**src/rtl/dram_ctrl_pkg.sv**
```systemverilog
// rtl/dram_ctrl_pkg.sv - shared state type and default geometry/timing for dram_ctrl
package dram_ctrl_pkg;

   typedef enum logic [2:0] {
      S_IDLE,
      S_ROW,
      S_RAS,
      S_COL,
      S_CAS,
      S_PRE
   } state_t;

   localparam int ROW_W_DEF  = 11;
   localparam int COL_W_DEF  = 11;
   localparam int DATA_W_DEF = 32;
   localparam int T_RCD_DEF  = 1;
   localparam int T_CL_DEF   = 2;
   localparam int T_RP_DEF   = 1;

   // Phase counter counts down to zero, so a T-cycle phase loads T-1.
   function automatic logic [3:0] cnt_load(input int t);
      return 4'(t - 1);
   endfunction

endpackage

```
**src/rtl/dram_ctrl.sv**
```systemverilog
// rtl/dram_ctrl.sv - single-access request controller driving DRAM RASn/CASn/WEn/CSn strobes
module dram_ctrl
   import dram_ctrl_pkg::*;
#(
   parameter int ROW_W  = ROW_W_DEF,
   parameter int COL_W  = COL_W_DEF,
   parameter int DATA_W = DATA_W_DEF,
   parameter int T_RCD  = T_RCD_DEF,
   parameter int T_CL   = T_CL_DEF,
   parameter int T_RP   = T_RP_DEF
) (
   input  logic                   clk,
   input  logic                   rst_n,
   input  logic                   req_valid,
   output logic                   req_ready,
   input  logic                   req_write,
   input  logic [ROW_W+COL_W-1:0] req_addr,
   input  logic [DATA_W-1:0]      req_wdata,
   output logic                   resp_valid,
   output logic [DATA_W-1:0]      resp_rdata,
   output logic                   dram_csn,
   output logic                   dram_rasn,
   output logic                   dram_casn,
   output logic                   dram_wen,
   output logic [ROW_W-1:0]       dram_a,
   output logic [DATA_W-1:0]      dram_d,
   input  logic [DATA_W-1:0]      dram_q
);

   state_t             state;
   logic [3:0]         cnt;
   logic               write_q;
   logic [ROW_W-1:0]   row_q;
   logic [COL_W-1:0]   col_q;
   logic [DATA_W-1:0]  wdata_q;

   always_ff @(posedge clk) begin
      if (!rst_n) begin
         state      <= S_IDLE;
         cnt        <= '0;
         write_q    <= 1'b0;
         row_q      <= '0;
         col_q      <= '0;
         wdata_q    <= '0;
         req_ready  <= 1'b0;
         resp_valid <= 1'b0;
         resp_rdata <= '0;
         dram_csn   <= 1'b1;
         dram_rasn  <= 1'b1;
         dram_casn  <= 1'b1;
         dram_wen   <= 1'b1;
         dram_a     <= '0;
         dram_d     <= '0;
      end else begin
         resp_valid <= 1'b0;
         case (state)
            S_IDLE: begin
               req_ready <= 1'b1;
               if (req_valid && req_ready) begin
                  write_q   <= req_write;
                  row_q     <= req_addr[ROW_W+COL_W-1:COL_W];
                  col_q     <= req_addr[COL_W-1:0];
                  wdata_q   <= req_wdata;
                  req_ready <= 1'b0;
                  dram_csn  <= 1'b0;
                  dram_a    <= req_addr[ROW_W+COL_W-1:COL_W];
                  state     <= S_ROW;
               end
            end
            S_ROW: begin
               dram_rasn <= 1'b0;
               cnt       <= cnt_load(T_RCD);
               state     <= S_RAS;
            end
            S_RAS: begin
               if (cnt == 4'd0) begin
                  // Column and write data go out a full cycle ahead of CASn falling.
                  dram_a   <= ROW_W'(col_q);
                  dram_wen <= ~write_q;
                  dram_d   <= write_q ? wdata_q : '0;
                  state    <= S_COL;
               end else begin
                  cnt <= cnt - 4'd1;
               end
            end
            S_COL: begin
               dram_casn <= 1'b0;
               cnt       <= cnt_load(T_CL);
               state     <= S_CAS;
            end
            S_CAS: begin
               if (cnt == 4'd0) begin
                  if (!write_q) begin
                     resp_rdata <= dram_q;
                  end
                  dram_csn   <= 1'b1;
                  dram_rasn  <= 1'b1;
                  dram_casn  <= 1'b1;
                  dram_wen   <= 1'b1;
                  dram_a     <= '0;
                  dram_d     <= '0;
                  resp_valid <= 1'b1;
                  cnt        <= cnt_load(T_RP);
                  state      <= S_PRE;
               end else begin
                  cnt <= cnt - 4'd1;
               end
            end
            S_PRE: begin
               if (cnt == 4'd0) begin
                  req_ready <= 1'b1;
                  state     <= S_IDLE;
               end else begin
                  cnt <= cnt - 4'd1;
               end
            end
            default: state <= S_IDLE;
         endcase
      end
   end

endmodule

```
**config.mk**
```make
export PLATFORM = asap7
export DESIGN_NAME = dram_ctrl
export DESIGN_NICKNAME = d
export VERILOG_FILES = /design/src/rtl/dram_ctrl_pkg.sv /design/src/rtl/dram_ctrl.sv
export SDC_FILE = /design/constraint.sdc
export NUM_CORES = 1
export LEC_CHECK = 0
export ABC_CLOCK_PERIOD_IN_PS = 540
export BUFFER_PORTS_ARGS = -buffer_cell BUFx2_ASAP7_75t_R
export CAP_MARGIN = 15
export CORE_ASPECT_RATIO = 1.25
export CORE_UTILIZATION = 50
export CORNER = TC
export DETAILED_ROUTE_END_ITERATION = 7
export HOLD_SLACK_MARGIN = 8.0
export PLACE_DENSITY = 0.76
export SLEW_MARGIN = 5
export SYNTH_ARGS = -nofsm -noshare
export SYNTH_HDL_FRONTEND = slang
export SYNTH_SLANG_ARGS = --single-unit
export TNS_END_PERCENT = 100
```
**constraint.sdc**
```tcl
# times in ps, capacitances in fF
create_clock -name clk -period 540 [get_ports clk]
set_input_delay 54 -clock clk [delete_from_list [all_inputs] [get_ports clk]]
set_output_delay 54 -clock clk [all_outputs]
set_load 5 [all_outputs]
```
==> results of run 1 <==
-- power groups by stage --
stage	Combinational (mW)	Clock [mW]	Sequential [mW]
finish	0.422	0.315	0.434
global route	0.443	0.327	0.437
CTS	0.424	0.317	0.435
detailed placement	0.413	0	0.444
global placement	0.407	0	0.443
floorplan	0.384	0	0.434
-- cell type report --
| class | count | share of cell area (%) |
|---|---|---|
| multi-input combinational | 358 | 35.7 |
| sequential | 132 | 35.1 |
| timing repair buffer | 251 | 16.8 |
| inverter | 107 | 4.29 |
| clock buffer | 20 | 4.05 |
| tap | 108 | 2.87 |
| clock inverter | 12 | 1.18 |
-- how the worst min path moves through the flow --
stage | to | slack, ps
final | col_q[9] | 18
after global routing | wdata_q[23] | 13
after CTS | resp_rdata[25] | 17
after detailed placement | dram_d[22] | 59
after global placement | dram_d[14] | 59
after floorplan | dram_d[14] | 58
-- state kept, by name, summed over array words and instances (netlist names), 3 cells and up --
| register | count |
|---|---|
| dram_d | 32 |
| wdata_q | 32 |
| col_q | 11 |
| cnt | 4 |
| state | 3 |
| resp_rdata | 32 |
| dram_a | 11 |
-- metal layers --
metal / part of all wire (%) / vias to the layer above / GRT usage, %
M1: - / 2597 / -
M2: 36 / 3320 / 19.7
M6: 0 / 0 / 0
M5: 5.1 / 0 / 3.73
M3: 50 / 356 / 19.8
M4: 8.6 / 103 / 4.06
M7: 0 / - / 0
-- per-stage QoR --
stage	setup WS (ps)	hold WS [ps]	area (um^2)	power (mW)	cells
global route	147	13.3	110	1.21	988
global placement	174	59.2	98.4	0.850	880
detailed placement	164	59.5	98.4	0.857	880
floorplan	293	58.3	88.0	0.818	648
CTS	165	16.6	110	1.18	988
finish	157	18.1	110	1.17	988
-- worst register-to-register path, stage delays in order, from the launching register on --
cell and delay [ps]:
DFFHQNx1 111, NAND2x2 20, OR5x1 108, BUFx6f 64, NAND2x1 37, OA211x2 29
-- cells in the final DEF (no fill, tap or decap), types with 14 or more instances in the layout --
cell      count
OA21x2       26
DFFHQNx1    132
AND2x2       53
INVx1       105
BUFx2       246
AO221x1      14
NAND2x1      84
BUFx10       17
OA211x2      92
AND3x1       22
AOI211x1     14
-- cell families (layout without fill, tap and decap cells) --
logic type             count (synthesis)  in the layout  synth area share (%)
AO/OA/AOI/OAI                        174            174                  25.5
XOR/XNOR                               1              1                 0.182
buffers and inverters                158            390                  11.8
flip-flops                           132            132                  43.8
AND/OR/NAND/NOR                      183            183                  18.8
==> metrics.txt, run 1 <==
f_max around 2600 MHz; final hold violations 0; H-tree Lvls 4; M4 routed WL between 150 and 200 um; vias in the first global route roughly 6,400; largest net degree at the start of global routing 65; Seq pwr share 37.1%; status completed; Clk pwr share between 20% and 30%; critical register-to-register path startpoint state[0]; critical-path cell list NAND2x2 -> OR5x1 -> BUFx6f -> NAND2x1 -> OA211x2; Tightest Pin Transition just over 200 ps; post-CTS setup buffer count 0; I/O Buffers 170; Final GP Congestion around 0.56; Post-Synthesis Cells 648; crit start category register; DR DRC count 0; Nets about 960; Core Footprint about 170 um^2; Worst-path clk slew around 16 ps; Synth cell types 34; Slew Viols, Final 0; Worst setup EP type register; Layout area overhead 24.7%; Critical Path RT approximately 610 ps; Gate power share 36.0%; critical path type register to register; P_leak 104 nW; Crit path largest cell delay ~110 ps; top-count cell post-synth DFFHQNx1; Pint 772 uW; WP buf/inv 1; post-layout util a little under two thirds; Seq/Total Area, Yosys 43.8%; Yosys top cell area share between 40% and 50%; routed via count 6,376; R2R setup slack between 150 and 200 ps; top post-synthesis cells by count DFFHQNx1, INVx1, OA211x2, NAND2x1, AND2x2; post-route clock period utilization 70.9%; CP top delay family simple AND/OR/NAND/NOR gates; # fillers 842; cts bufs inserted 17; antenna violation net count after detailed routing 0; M3 WL 907 um; sw frac approximately 34%; Yosys warning count 1; Tmin final 383 ps; Pre-antenna DRT Iters 3; # hold bufs at CTS 76; Fin Setup TNS 0 ps; worst skew pair latency between 80 and 90 ps; final WL between 1.5 and 2 mm; crit path to resp_rdata[24]; RSZ-0062 raised after global routing no; Via density ~6.5; reg2reg path depth 5; prevailing post-synth register cell DFFHQNx1; skew final a little over 5 ps; CTS tree built; die area 233 um^2; total global routing overflow 0; sequential standard cell area 38.5 um^2; Critical path origin state[0]; hold path start req_addr[9]; CTS sink count 132; M2 WL 660 um; CTS root buffer BUFx4; deepest clock path buffer count 2; # diodes 0; PwrDens between 10,000 and 15,000 mW/mm^2; cell taking the most area after synthesis DFFHQNx1; area of the multi-input gates 39.1 um^2; relative slew slack a little over a third; #FFs+latches synth between 100 and 150; max-cap viol count 0; DRT iter0 DRCs between 100 and 150; routed len/inst 1.84 um; Crit-path slowest cell DFFHQNx1; Ports 171; total track usage 9.67%; syn nets approximately 740; FFs w/ async S/R, synth 0%; Mapped Area around 90 um^2; Hold Path Cell Cnt 3; CP arrival about 450 ps; synth top area cells DFFHQNx1, OA211x2, NAND2x1, AND2x2, INVx1; Mapped Avg Cell Area around 0.14 um^2; FF-to-FF End resp_rdata[24]; Switch Pwr approximately 400 uW; setup violators final 0; Starting Density 51.0%; Die Ht 16.8 um; worst min-delay path category primary input to register; # rows 54; share of cells above drive strength 1 54.2%; first-pass GRT wire length 2.96 mm; PostCTS Resize Cnt 0; Critical Path Stages 5; die width between 10 and 15 um; Post-DP HPWL around 1.3 mm; VDD IR max between 2 and 3 mV; crit-path max FO 47
No activity file was read; power rests on OpenSTA's default activity.
==> inputs of run 2 (changes only) <==
ABC_CLOCK_PERIOD_IN_PS = 400   (was 540)
clock period = 400 ps   (was 540 ps; I/O delays follow)
==> metrics.txt, run 2 (synthesized netlist as in run 1, its figures left out) <==
relative slew slack a little under half; deepest clock path buffer count 2; Critical path origin state[0]; Slew Viols, Final 0; PwrDens between 10,000 and 15,000 mW/mm^2; critical path type register to register; Fin Setup TNS 0 ps; routed via count slightly below 7,000; crit start category register; antenna violation net count after detailed routing 0; Core Footprint approximately 170 um^2; RSZ-0062 raised after global routing no; PostCTS Resize Cnt 0; status completed; post-CTS setup buffer count 0; skew final 7.13 ps; # rows 54; R2R setup slack approximately 63 ps; DRT iter0 DRCs approximately 150; largest net degree at the start of global routing roughly 70; post-route clock period utilization roughly 84%; worst skew pair latency between 80 and 90 ps; most common cell after layout, fill and taps aside BUFx2; Seq pwr share 36.1%; Worst-path clk slew around 16 ps; share of cells above drive strength 1 between 50% and 60%; max-cap viol count 0; Die Ht approximately 17 um; setup violators final 0; # hold bufs at CTS roughly 150; crit path to resp_rdata[11]; Starting Density 51.0%; Tmin final roughly 340 ps; Switch Pwr 544 uW; Final GP Congestion around 0.57; Worst setup EP type register; FF-to-FF End resp_rdata[11]; Post-DP HPWL roughly 1.3 mm; CTS tree built; total track usage about a tenth; Clk pwr share between 20 and 30%; Gate power share between 30% and 40%; # diodes 0; vias in the first global route about 6,600; Pre-antenna DRT Iters 4; Tightest Pin Transition between 150 and 200 ps; cts bufs inserted 17; most frequent cells in the layout BUFx2, DFFHQNx1, INVx1, OA211x2, NAND2x1; crit-path max FO 64; final WL around 1.9 mm; Largest regs dram_d x32, resp_rdata x32, wdata_q x32; Pint about 1.1 mW; VDD IR max between 4 and 5 mV; routed len/inst between 1.5 and 2 um; die width around 14 um; die area 233 um^2; Nets 1,035; DR DRC count 0; CTS root buffer BUFx4; worst min-delay path category primary input to register; CP arrival 407 ps; reg2reg path depth 5; sw frac 33.2%; Ports roughly 170; critical register-to-register path startpoint state[0]; P_leak approximately 110 nW; H-tree Lvls 4; final hold violations 0; f_max 2960 MHz; Layout area overhead 31.9%; Via density around 6.5; Critical Path RT approximately 470 ps; total global routing overflow 0; I/O Buffers 170; Tot Pwr roughly 1.6 mW; CTS sink count roughly 130; first-pass GRT wire length just over 3 mm
==> run 2: per-stage QoR <==
| step | instance area [um^2] | util, % | instances | hold slack, ps | setup WS [ps] |
|---|---|---|---|---|---|
| after floorplan | 88.0 | - | 648 | 53.6 | 153 |
| final | 116 | 67.3 | 1066 | 13.1 | 62.6 |
| after global placement | 98.5 | 57.1 | 881 | 59.0 | 85.1 |
| after CTS | 116 | 67.3 | 1066 | 13.3 | 79.1 |
| after global routing | 116 | 67.3 | 1066 | 10.6 | 63.1 |
| after detailed placement | 98.5 | 57.1 | 881 | 59.6 | 79.0 |
==> run 2: how the worst min path moves through the flow <==
stage | from | to | slack [ps] | cells past startpoint
CTS | rst_n | state[0] | 13 | 4
global route | req_addr[17] | dram_a[6] | 11 | 3
detailed placement | wdata_q[25] | dram_d[25] | 60 | 1
floorplan | rst_n | state[0] | 54 | 2
global placement | wdata_q[20] | dram_d[20] | 59 | 1
finish | req_addr[17] | dram_a[6] | 13 | 3
==> run 2: cell type report <==
class / count / area (um^2)
Fill cell: 771 / 56.4
Inverter: 107 / 4.71
Clock inverter: 9 / 1.08
Multi-Input combinational cell: 358 / 39.1
Tap cell: 108 / 3.15
Clock buffer: 23 / 5.29
Sequential cell: 132 / 38.5
Timing Repair Buffer: 329 / 24.2
==> run 2: critical path, stage by stage (launching register included) <==
cell	delay, ps
DFFHQNx1	114
NAND2x2	17
OR5x1	54
BUFx6f	35
NAND2x1	33
OA211x2	32
==> run 2: per-layer routing <==
layer | vias up | GRT usage (%) | routed length [um]
M4 | 110 | 3.89 | 181
M2 | 3651 | 19.8 | 670
M7 | - | 0 | 0
M6 | 0 | 0 | 0
M3 | 398 | 20.8 | 949
M1 | 2753 | - | -
M5 | 0 | 4.14 | 97
==> run 2: power by group through the flow <==
stage          Sequential, mW  Clock, mW  Combinational [mW]
6_report                0.590      0.468               0.579
5_1_grt                 0.595      0.483               0.605
4_1_cts                 0.591      0.471               0.579
3_5_place_dp            0.604          0               0.551
3_3_place_gp            0.603          0               0.543
2_1_floorplan           0.586          0               0.519
==> inputs of run 3 (changes only) <==
ABC_CLOCK_PERIOD_IN_PS = 330   (was 400)
clock period = 330 ps   (was 400 ps; I/O delays follow)
==> metrics.txt, run 3 (synthesized netlist as in run 1, its figures left out) <==
status completed; Largest regs dram_d x32, resp_rdata x32, wdata_q x32; deepest clock path buffer count 2; PwrDens roughly 17,000 mW/mm^2; Pre-antenna DRT Iters 4; RSZ-0062 raised after global routing no; f_max ~3300 MHz; reg2reg path depth 5; min setup slack post-route 25.2 ps; routed via count roughly 6,900; Layout area overhead 33.4%; I/O Buffers 170; Worst-path clk slew 15 ps; antenna violation net count after detailed routing 0; Fin Setup TNS 0 ps; die area roughly 230 um^2; DR DRC count 0; crit start category register; critical path type register to register; Nets around 1,100; cts bufs inserted 17; Tightest Pin Transition around 130 ps; VDD IR max approximately 4.7 mV; max-cap viol count 0; final WL between 1.5 and 2 mm; Via density 6.29; Final GP Congestion between 0.5 and 0.6; critical register-to-register path startpoint state[2]; dpl ws approximately 34 ps; H-tree Lvls 4; worst skew pair latency 87 ps; # diodes 0; skew final approximately 8.9 ps; M4 routed WL 188 um; post-route clock period utilization between 90% and 100%; Ports roughly 170; Starting Density approximately half; CP arrival between 300 and 400 ps; total track usage between 10% and 20%; Worst setup EP type register; CTS sink count 132; first-pass GRT wire length approximately 3.2 mm; Area after DPL between 90 and 100 um^2; largest net degree at the start of global routing between 60 and 70; CTS tree built; total global routing overflow 0; DRT iter0 DRCs 166; M2 WL 672 um; M3 WL roughly 980 um; P_leak between 100 and 150 nW; Slew Viols, Final 0; CTS root buffer BUFx4; PostCTS Resize Cnt 0; setup violators final 0; Critical Path RT 400 ps; most frequent cells in the layout BUFx2, DFFHQNx1, INVx1, OA211x2, NAND2x1; Core Footprint around 170 um^2; die width approximately 14 um; crit path to wdata_q[6]; relative slew slack between 60 and 70%; final hold violations 0; Critical path origin state[2]; FF-to-FF End wdata_q[6]; R2R setup slack roughly 25 ps; # rows 54; Tot Pwr between 1.5 and 2 mW; share of cells above drive strength 1 around three fifths; worst min-delay path category primary input to register; crit-path max FO 63; Post-Layout Inst Area 117 um^2; Post-DP HPWL 1.30 mm; Tmin final between 300 and 400 ps; vias in the first global route slightly below 7,000; routed len/inst around 1.8 um; Die Ht 16.8 um; most common cell after layout, fill and taps aside BUFx2
run 3: cell count changes in the layout (fill, tap and decap cells not counted):
cell and change:
BUFx4f +3, BUFx3 +7, BUFx2 +18, CKINVDCx5p33 -1, BUFx24 -2, BUFx6f +1
BUFx10 +1, INVx6 -1
run 3: final cells by class:
| cell class | instances | area [um^2] |
|---|---|---|
| fill | 788 | 55.1 |
| multi-input combinational | 358 | 39.1 |
| sequential | 132 | 38.5 |
| timing repair buffer | 355 | 26.3 |
| clock buffer | 25 | 4.97 |
| inverter | 107 | 4.71 |
| tap | 108 | 3.15 |
| clock inverter | 7 | 0.642 |
run 3: critical path, cell delays in order, from the launching register on:
cell	delay (ps)
DFFHQNx1	101
NAND2x1	24
OR4x1	47
BUFx6f	40
NAND2x1	26
OA211x2	30
run 3: power by group:
group / internal (mW) / leakage [nW] / switching [mW]
sequential: 0.646 / 29.2 / 0.0589
combinational: 0.337 / 74.5 / 0.392
clock: 0.320 / 8.15 / 0.201
total: 1.30 / 112 / 0.652
run 3: worst min-delay path by stage:
stage	slack [ps]	end	depth (start not counted)	start
3_3_place_gp	60	dram_d[19]	1	wdata_q[19]
3_5_place_dp	60	dram_d[18]	1	wdata_q[18]
2_1_floorplan	47	state[0]	2	rst_n
6_report	12	dram_a[3]	3	req_addr[14]
5_1_grt	8	wdata_q[17]	4	req_wdata[17]
4_1_cts	8	dram_a[6]	3	req_addr[17]
run 3: what timing repair did:
action	in CTS	in global routing
hold buffers	157	14
setup buffers	0	0
hold endpoints to repair	81	14
run 3: per-layer routing:
metal | part of all wire, % | up-vias | global-route usage (%)
M1 | - | 2805 | -
M2 | 34 | 3528 | 20.9
M3 | 50 | 415 | 21.6
M4 | 9.6 | 121 | 3.71
M5 | 6.0 | 0 | 4.79
M6 | 0 | 0 | 0
M7 | 0 | - | 0
run 3: per-stage QoR:
stage                     utilization (%)  instances  hold WS, ps
after floorplan                         -        648         46.6
after global placement               57.6        889         59.8
after detailed placement             57.6        889         59.5
after CTS                            67.5       1078         8.28
after global routing                 68.1       1092         8.09
final                                68.1       1092         11.9
